--- src/rtl/hub_slot_sched.sv ---
// Hub slot scheduler: fixed or demand-skipping cog round-robin with
// per-cog slot wait tracking and a worst-case wait report.
module hub_slot_sched #(
    parameter int COGS   = 8,
    parameter int WAIT_W = 4
) (
    input  logic              clk_cog,
    input  logic              nres,
    input  logic              mode_dyn,
    input  logic [COGS-1:0]   cog_ena,
    input  logic [COGS-1:0]   bus_req,
    input  logic              stat_clr,
    output logic              ena_bus,
    output logic [COGS-1:0]   bus_sel,
    output logic [2:0]        slot_cog,
    output logic              slot_vld,
    output logic [WAIT_W-1:0] max_wait,
    output logic [2:0]        max_cog
);

    logic [COGS-1:0]   cand;
    logic [2:0]        base;
    logic [2:0]        pick;
    logic              hit;
    logic [2:0]        nxt_cog;
    logic [COGS-1:0]   nxt_sel;
    logic [WAIT_W-1:0] wait_cnt [COGS];
    logic [WAIT_W-1:0] gcnt;
    logic [WAIT_W-1:0] mw_base;
    logic              upd;

    assign cand = cog_ena & bus_req;

    // base is both the fixed-mode successor and the first demand candidate
    assign base = slot_vld ? slot_cog + 3'd1 : 3'd0;

    always_comb begin
        logic [2:0] idx;
        idx  = 3'd0;
        hit  = 1'b0;
        pick = base;
        for (int k = 0; k < COGS; k++) begin
            idx = base + 3'(k);
            if (!hit && cand[idx]) begin
                hit  = 1'b1;
                pick = idx;
            end
        end
    end

    assign nxt_cog = (mode_dyn && hit) ? pick : base;
    assign nxt_sel = {{(COGS-1){1'b0}}, 1'b1} << nxt_cog;

    // a clear coinciding with a grant compares against a zero baseline
    assign gcnt    = wait_cnt[nxt_cog];
    assign mw_base = stat_clr ? '0 : max_wait;
    assign upd     = ena_bus && cand[nxt_cog] && (gcnt > mw_base);

    always_ff @(posedge clk_cog or negedge nres) begin
        if (!nres) begin
            ena_bus  <= 1'b0;
            bus_sel  <= '0;
            slot_cog <= 3'd0;
            slot_vld <= 1'b0;
            max_wait <= '0;
            max_cog  <= 3'd0;
            for (int i = 0; i < COGS; i++) begin
                wait_cnt[i] <= '0;
            end
        end else begin
            ena_bus <= ~ena_bus;
            if (ena_bus) begin
                bus_sel  <= nxt_sel;
                slot_cog <= nxt_cog;
                slot_vld <= 1'b1;
                for (int i = 0; i < COGS; i++) begin
                    if (cand[i] && (3'(i) != nxt_cog)) begin
                        if (wait_cnt[i] != '1) begin
                            wait_cnt[i] <= wait_cnt[i] + WAIT_W'(1);
                        end
                    end else begin
                        wait_cnt[i] <= '0;
                    end
                end
            end
            if (upd) begin
                max_wait <= gcnt;
                max_cog  <= nxt_cog;
            end else if (stat_clr) begin
                max_wait <= '0;
                max_cog  <= 3'd0;
            end
        end
    end

endmodule
--- config.mk ---
export PLATFORM = ihp-sg13g2
export DESIGN_NAME = hub_slot_sched
export DESIGN_NICKNAME = d
export VERILOG_FILES = /design/src/rtl/hub_slot_sched.sv
export SDC_FILE = /design/constraint.sdc
export NUM_CORES = 1
export LEC_CHECK = 0
export ABC_AREA = 1
export BUFFER_PORTS_ARGS = -buffer_cell sg13g2_buf_4
export CORE_MARGIN = 22
export CORE_UTILIZATION = 51
export CTS_CLUSTER_DIAMETER = 80
export DETAILED_ROUTE_END_ITERATION = 16
export PLACE_DENSITY = 0.71
export REMOVE_ABC_BUFFERS = 1
export SLEW_MARGIN = 20
export SYNTH_ARGS = -nofsm -noshare
export SYNTH_HDL_FRONTEND = slang
export SYNTH_SLANG_ARGS = --single-unit
--- constraint.sdc ---
create_clock -name clk_cog -period 2.9 [get_ports clk_cog]
set_input_delay 0.145 -clock clk_cog [delete_from_list [all_inputs] [get_ports clk_cog]]
set_output_delay 0.145 -clock clk_cog [all_outputs]
set_load 0.02 [all_outputs]
Word-level counts from Yosys, hierarchy flattened
Cells that the tools add are included.
Operators by class
  add/subtract/negate cells: 16
  magnitude comparators: 11
  equality and inequality tests: 23
  shift operators: 1
  multiplexer cells: 58
  bitwise logic cells: 3
  reduce and logical (&&, ||, !) cells: 35
Operators by type and width (count)
  4-bit 2-to-1 mux: 20
  3-bit by 4-bit < comparator with 1-bit output, second input constant: 9
  3-bit 2-to-1 mux: 11
  4-bit by 1-bit adder with 4-bit output, second input constant: 8
  4-bit != test, second input constant: 8
  1-bit binary-select mux with 3-bit select: 9
  1-bit logical AND: 18
  1-bit 2-to-1 mux: 17
  2-bit by 1-bit != test with 1-bit output, second input constant: 8
  2-bit AND reduction: 8
  3-bit adder, second input constant: 4
  4-bit binary-select mux with 3-bit select: 1
  3-bit != test, first input constant: 4
  8-bit bitwise AND: 1
  1-bit by 3-bit << shifter with 8-bit output, first input constant: 1
  1-bit zero test: 7
  3-bit by 1-bit adder with 3-bit output, second input constant: 2
  3-bit by 2-bit adder with 3-bit output, second input constant: 2
  2-bit by 3-bit != test with 1-bit output, first input constant: 2
  4-bit greater-or-equal comparator, second input constant: 1
  4-bit greater-than comparator: 1
  3-bit NOT with 4-bit output: 1
  1-bit by 3-bit != test with 1-bit output, first input constant: 1
  3-bit nonzero test: 1
  other kinds (2): 2
Word-level totals
  register bits: 52
  output and inout port bits: 20
  word-level logic and storage cells: 161

Longest topological paths before layout
Gate-level depths: netlist of the first run.
  word-level depth: 35
  mapped depth: 34

Least setup slack after synthesis of the first run
Ideal clock, no wire load.
  path type: register to register
  start: register slot_vld
  end: register max_wait[0]
  arrival: 2379 ps
  data required time: 2778 ps
  slack: 399 ps
  cell stages (with the launch flop): 31
  path through: dfrbpq_1 -> buf_8 -> inv_4 -> nor2_2 -> buf_8 -> nand2_2 -> nand2_2 -> nand2_1 -> nand3_1 -> nand2_2 -> nor2_2 -> nand2_2 -> nor2_2 -> nand3_1 -> nand3_1 -> nand2_2 -> xnor2_1 -> buf_8 -> nor2_2 -> nand2_1 -> o21ai_1 -> nor2_1 -> nor2_2 -> nor2b_1 -> nor2_2 -> nand2_1 -> nand2_2 -> nand3_1 -> buf_4 -> nand2b_1 -> o21ai_1
On the way
  cells in the longest elaborated chain, start to end: 34
Ends and longest elaborated chain
  from (decl): RTL line 16  | output logic slot_vld,
  from (signal assigned): RTL line 64  | slot_vld <= 1'b0;
  from (signal assigned): RTL line 75  | slot_vld <= 1'b1;
  3-bit 2-to-1 mux *: RTL line 35  | assign base = slot_vld ? slot_cog + 3'd1 : 3'd0;
  parallel branches: the longest is 25 deep, another holds 3-bit by 1-bit adder with 3-bit output
  3-bit 2-to-1 mux *: RTL line 51  | assign nxt_cog = (mode_dyn && hit) ? pick : base;
  3-bit NOT with 4-bit output (not written as such): RTL line 55  | assign gcnt = wait_cnt[nxt_cog];
  4-bit binary-select mux with 3-bit select: RTL line 55
  4-bit 2-to-1 mux (not written as such) (2 in a row): RTL line 55
  4-bit greater-than comparator: RTL line 57  | assign upd = ena_bus && cand[nxt_cog] && (gcnt > mw_base);
  1-bit logical AND: RTL line 57
  4-bit 2-to-1 mux *: RTL line 86  | if (upd) begin
  to (signal assigned): RTL line 87  | max_wait <= gcnt;
  to (decl): RTL line 17  | output logic [WAIT_W-1:0] max_wait,
Every way passes the cells marked *. The select of a mux whose other input is x is not followed.
A chain may end at the register's enable or synchronous reset.

Worst setup path in the final report of the first run
  start: register slot_vld
  end: register max_wait[1]
Same word-level chain as after synthesis.

==> impl_metrics.py, run 1 <==
metrics = {
    "worst_setup_path": {
        "path_depth": 28,
        "crit_slowest_cell": "dfrbpq_2",
        "cp-start-kind": "flop",
        "path_common_cell": "nand2_2",
        "crit_fanout": 8,
        "cp_top_family": "simple AND/OR/NAND/NOR gates",
        "critPathArrivalTime_ps": 2920,
        "worstRegToRegCells": 28,
        "end_kind": "flop",
        "path_class": "reg -> reg",
        "critPathBufInv": 4,
        "worstPathRequired_ps": 3000,
        "cpPeakStageDelay_ps": 240,
    },
    "drt": {
        "drt_iter0_drc": 231,
        "wl_metal2_um": 7540,
        "via_per_inst": 6.03,
        "avgRoutedWirePerCell_um": 21.9,
        "vias": 3850,
        "wl_metal4_um": 577,
        "ant_nets": 0,
        "wirelength_um": 14000,
        "wl_metal3_um": 5860,
        "first_pass_iters": 4,
        "drc_errors": 0,
    },
    "finish": {
        "area_growth_pct": 17.6,
        "layout_commonest_cell": "nand2_1",
        "drive_gt1_share_pct": 20.0,
        "final_cell_mix": "nand2_1, buf_1, dfrbpq_1",
        "fin_nets": 657,
        "diodes": 0,
    },
    "clock_tree": {
        "clock_latency_ps": 240,
        "cts_root_buf": "buf_4",
        "tritoncts": "built",
        "ctsHoldBuffers": 0,
        "cts_made_buffers": 9,
        "cts.sinks": 52,
        "clk_pin_slew_worst_paths_ps": 50,
        "clockBufferDepth": 2,
        "htreeDepth": 3,
    },
    "grt": {
        "grt_pass1_wl_um": 21700,
        "antenna_found_initial": 0,
        "grt_util_all_layers_pct": 7.62,
        "grt_max_degree": 9,
        "grt_overflow": 0,
        "grt_pass1_vias": 3589,
    },
    "sta": {
        "fin_worst_skew_ps": 8.25,
        "post-route-min-period_ps": 2810,
        "hold_viol_final": 0,
        "fin_setup_tns_ps": 0,
        "rsz0062_at_grt": "true",
        "drv_fanout": 0,
        "drv_slew": 0,
        "finalSetupViolCount": 0,
        "period_share_pct": 97.0,
        "timing.fmax_mhz": 355,
        "worst_slew_pin_slew_ps": 254,
        "slew_headroom_pct": 89.9,
    },
    "place": {
        "io_buffers": 39,
        "hpwl_um": 11100,
        "gp_congestion": 0.479,
    },
    "floorplan": {
        "coreArea_sq_um": 12900,
        "rows": 30,
        "tap_cells": 0,
        "ios": 40,
        "start_util_pct": 51.6,
        "die_h_um": 158,
        "die_area_sq_um": 25000,
        "die_w_um": 158,
    },
    "synthesis": {
        "synth_area_sq_um": 6660,
        "ys_ff_latch": 52,
        "syn_inst": 529,
        "synth.distinct_cells": 32,
        "yosys_warnings": 1,
        "synth_seq_area_share_pct": 38.3,
        "syn_avg_cell_area_sq_um": 12.6,
    },
    "power": {
        "p_total_w": 0.00399,
        "powerDensity_nw_per_um2": 509,
        "leakage_nw": 354,
        "ir_drop_v": 0.0122,
    },
    "min_path": {
        "min_path_type": "in -> async",
    },
    "run_status": {
        "status": "completed",
    },
    "job": {
        "cap_violations": 0,
    },
}
## registers in the layout, indices dropped and copies added, names as in the netlist
name and cells:
slot_cog 3, bus_sel 8, max_cog 3, slot_vld 1
wait_cnt 32, ena_bus 1, max_wait 4
## through the flow
step / hold slack, ps / worst slack, ps / util [%] / instance area (sq um) / instances
2_1_floorplan: 242 / 6.92 / - / 6460 / 515
3_3_place_gp: 283 / 9.54 / 56.5 / 7280 / 586
3_5_place_dp: 288 / -61.4 / 56.5 / 7280 / 586
4_1_cts: 86.0 / 0.456 / 57.9 / 7470 / 603
5_1_grt: 67.5 / -134 / 60.7 / 7830 / 639
6_report: 93.1 / 86.7 / 60.7 / 7830 / 639
## cell type report
class                      instances  area, sq um
clock buffer                       9          131
clock inverter                     4         21.8
fill                             731         5070
inverter                          50          292
multi-input combinational        413         3680
sequential                        52         2550
timing repair buffer             111         1150
## report_power, final
part | switching, W | internal (W)
registers | 0.0000655 | 0.00117
clock network | 0.000160 | 0.000119
logic | 0.00152 | 0.000953
total | 0.00175 | 0.00224
## what timing repair did
action	in CTS	in global routing
pin swaps	1	17
resized for setup	2	27
setup buffers	4	36
gates cloned	0	0
endpoints found under the setup margin	7	30
## path summary, 6_finish.rpt
| path | from | endpoint | slack [ps] |
|---|---|---|---|
| worst max-delay path | slot_vld | max_wait[1] | 90 |
| worst min-delay path | nres | wait_cnt[26] | 90 |
| worst max register to register | slot_vld | max_wait[1] | 90 |
| worst min register to register | bus_sel[7] | bus_sel[7] | 300 |
| max in group asynchronous | nres | bus_sel[7] | 2080 |
| min in group clk_cog | stat_clr | max_wait[2] | 170 |
## cells by family after synthesis
logic type / after synthesis / share of synthesized area, %
AOI/OAI and AO/OA: 84 / 11.7
xor gates and xnor gates: 1 / 0.218
buffers and inverters: 64 / 7.25
DFF: 52 / 38.3
muxes: 5 / 1.36
and+or+nand+nor: 323 / 41.2
## cell usage after synthesis
| library cell | count | share of area, % |
|---|---|---|
| a21oi_1 | 49 | 6.7 |
| a21oi_2 | 1 | 0.22 |
| a221oi_1 | 1 | 0.22 |
| a22oi_1 | 4 | 0.65 |
| and2_1 | 3 | 0.41 |
| and3_1 | 1 | 0.19 |
| buf_1 | 6 | 0.65 |
| buf_4 | 4 | 0.87 |
| buf_8 | 4 | 1.4 |
| dfrbpq_1 | 52 | 38 |
| inv_1 | 44 | 3.6 |
| inv_2 | 5 | 0.54 |
| inv_4 | 1 | 0.16 |
| mux2_1 | 5 | 1.4 |
| nand2_1 | 129 | 14 |
| nand2_2 | 27 | 4.4 |
| nand2b_1 | 21 | 2.9 |
| nand2b_2 | 1 | 0.22 |
| nand3_1 | 42 | 5.7 |
| nand3b_1 | 5 | 0.95 |
| nand4_1 | 3 | 0.49 |
| nor2_1 | 51 | 5.6 |
| nor2_2 | 11 | 1.8 |
| nor2b_1 | 6 | 0.82 |
| nor2b_2 | 4 | 0.76 |
| nor3_1 | 10 | 1.4 |
| nor3_2 | 1 | 0.25 |
| nor4_1 | 6 | 0.98 |
| o21ai_1 | 29 | 4.0 |
| or2_1 | 1 | 0.14 |
| or4_1 | 1 | 0.22 |
| xnor2_1 | 1 | 0.22 |
## routing by layer
metal	up-vias	global-route usage, %	part of all wire [%]
Metal1	1981	-	-
Metal5	-	0	0
Metal3	119	11.4	42
Metal4	0	0.245	4.1
Metal2	1750	19.8	54
Power figures use the tool's default switching activity.
==> run 2, diff against run 1 <==
--- a/config.mk
+++ b/config.mk
@@ -7,11 +7,13 @@
 export LEC_CHECK = 0
 export ABC_AREA = 1
 export BUFFER_PORTS_ARGS = -buffer_cell sg13g2_buf_4
+export CELL_PAD_IN_SITES_DETAIL_PLACEMENT = 0
+export CELL_PAD_IN_SITES_GLOBAL_PLACEMENT = 1
 export CORE_MARGIN = 22
-export CORE_UTILIZATION = 51
+export CORE_UTILIZATION = 46
 export CTS_CLUSTER_DIAMETER = 80
 export DETAILED_ROUTE_END_ITERATION = 16
-export PLACE_DENSITY = 0.71
+export PLACE_DENSITY_LB_ADDON = 0.1
 export REMOVE_ABC_BUFFERS = 1
 export SLEW_MARGIN = 20
 export SYNTH_ARGS = -nofsm -noshare
==> impl_metrics.py, run 2 (synthesis gave the netlist of run 1 again) <==
metrics = {
    "run_status": {
        "status": "completed",
    },
    "finish": {
        "layout_commonest_cell": "nand2_1",
        "top_regs": "wait_cnt (32), bus_sel (8), max_wait (4)",
        "fin_nets": 659,
        "fill_cells": 836,
        "area_growth_pct": 17.9,
        "drive_gt1_share_pct": 19.8,
        "largest_reg_flops": 32,
        "final_util_pct": 55.8,
        "fin_area_sq_um": 7850,
        "final_cell_mix": "nand2_1, buf_1, nor2_1, dfrbpq_1",
        "largest_register": "wait_cnt",
        "diodes": 0,
    },
    "power": {
        "powerDensity_nw_per_um2": 521,
        "leakage_nw": 426,
        "comb_power_share_pct": 63.0,
        "sequentialPowerShare_pct": 30.1,
        "p_clk_share_pct": 6.9,
        "p_total_w": 0.00409,
        "p_sw_share_pct": 43.3,
        "switchingPower_w": 0.00177,
        "p_int_w": 0.00232,
        "ir_drop_v": 0.0116,
    },
    "sta": {
        "period_share_pct": 94.8,
        "slew_headroom_pct": 89.9,
        "post-route-min-period_ps": 2750,
        "timing.fmax_mhz": 364,
        "fin_setup_tns_ps": 0,
        "drv_slew": 0,
        "worst_slew_pin_slew_ps": 253,
        "fin_worst_skew_ps": 12.5,
        "finalSetupViolCount": 0,
        "hold_viol_final": 0,
        "drv_fanout": 0,
    },
    "clock_tree": {
        "cts.sinks": 52,
        "clk_pin_slew_worst_paths_ps": 50,
        "ctsHoldBuffers": 0,
        "htreeDepth": 3,
        "tritoncts": "built",
        "clockBufferDepth": 2,
        "clock_latency_ps": 240,
        "cts_made_buffers": 9,
        "cts_root_buf": "buf_4",
    },
    "grt": {
        "grt_pass1_wl_um": 22500,
        "grt_util_all_layers_pct": 7.36,
        "antenna_found_initial": 0,
        "grt_pass1_vias": 3706,
        "grt_max_degree": 9,
        "grt_overflow": 0,
    },
    "worst_setup_path": {
        "path_common_cell": "nand2_2",
        "worstRegToRegCells": 30,
        "crit_slowest_cell": "dfrbpq_2",
        "crit_fanout": 6,
        "end_kind": "flop",
        "reg2reg_from": "slot_cog[0]",
        "rr_endpoint": "max_cog[2]",
        "critPathArrivalTime_ps": 2860,
        "cpPeakStageDelay_ps": 220,
        "cp_top_family": "simple AND/OR/NAND/NOR gates",
        "worstPathRequired_ps": 3010,
        "cp-start-kind": "flop",
        "path_class": "reg -> reg",
        "reg2reg_slack_ps": 150,
        "critPathBufInv": 5,
    },
    "drt": {
        "avgRoutedWirePerCell_um": 22.7,
        "first_pass_iters": 4,
        "ant_nets": 0,
        "vias": 3772,
        "wirelength_um": 14500,
        "via_per_inst": 5.88,
        "drc_errors": 0,
        "drt_iter0_drc": 193,
    },
    "place": {
        "gp_congestion": 0.484,
        "postPlaceCellArea_sq_um": 7340,
        "hpwl_um": 11500,
        "io_buffers": 39,
    },
    "floorplan": {
        "coreArea_sq_um": 14100,
        "die_h_um": 164,
        "tap_cells": 0,
        "ios": 40,
        "start_util_pct": 47.4,
        "rows": 31,
        "die_w_um": 164,
        "die_area_sq_um": 27000,
    },
    "job": {
        "cap_violations": 0,
    },
    "min_path": {
        "min_path_type": "in -> async",
    },
}
run 2: changes by cell type in the layout (fill, tap and decap cells not counted), sizes merged:
cell,before,now
buf,120,122
run 2: worst max-delay path by stage:
stage	from	to	slack [ps]	cells past startpoint
detailed placement	slot_cog[0]	max_cog[2]	-50	31
global placement	slot_cog[0]	max_wait[2]	-20	29
global route	slot_cog[0]	max_cog[2]	-60	30
finish	slot_cog[0]	max_cog[2]	150	30
CTS	slot_vld	max_cog[2]	20	31
floorplan	slot_vld	max_cog[1]	7	27
run 2: through the flow:
step | cells | hold WS, ps | setup slack, ps
2_1_floorplan | 515 | 242 | 6.92
3_3_place_gp | 593 | 280 | -22.6
3_5_place_dp | 593 | 288 | -54.7
4_1_cts | 608 | 87.4 | 21.4
5_1_grt | 641 | 64.8 | -63.6
6_report | 641 | 103 | 150
run 2: power groups by stage:
stage               clock [W]  combinational, W  sequential [W]
global route         0.000319           0.00282         0.00124
detailed placement          0           0.00219         0.00124
CTS                  0.000295           0.00220         0.00123
global placement            0           0.00217         0.00124
finish               0.000282           0.00257         0.00123
floorplan                   0           0.00149         0.00126
run 2: repair_timing:
item                                    CTS  global route
gates resized for setup                   2            19
endpoints found under the setup margin    7            22
pin swaps                                 0            12
setup buffers                             2            33
run 2: cell type report:
cell class	count	area [sq um]	share of cell area [%]
clock buffer	9	131	1.66
clock inverter	4	21.8	0.277
inverter	50	288	3.67
multi-input combinational	413	3670	46.8
sequential	52	2550	32.5
timing repair buffer	113	1190	15.1
run 2: layer usage:
| metal | GRT usage [%] | vias to the layer above | wire length (um) |
|---|---|---|---|
| Metal1 | - | 1984 | - |
| Metal2 | 18.9 | 1706 | 7690 |
| Metal3 | 11.4 | 79 | 6290 |
| Metal4 | 0 | 3 | 535 |
| Metal5 | 0 | - | 34 |
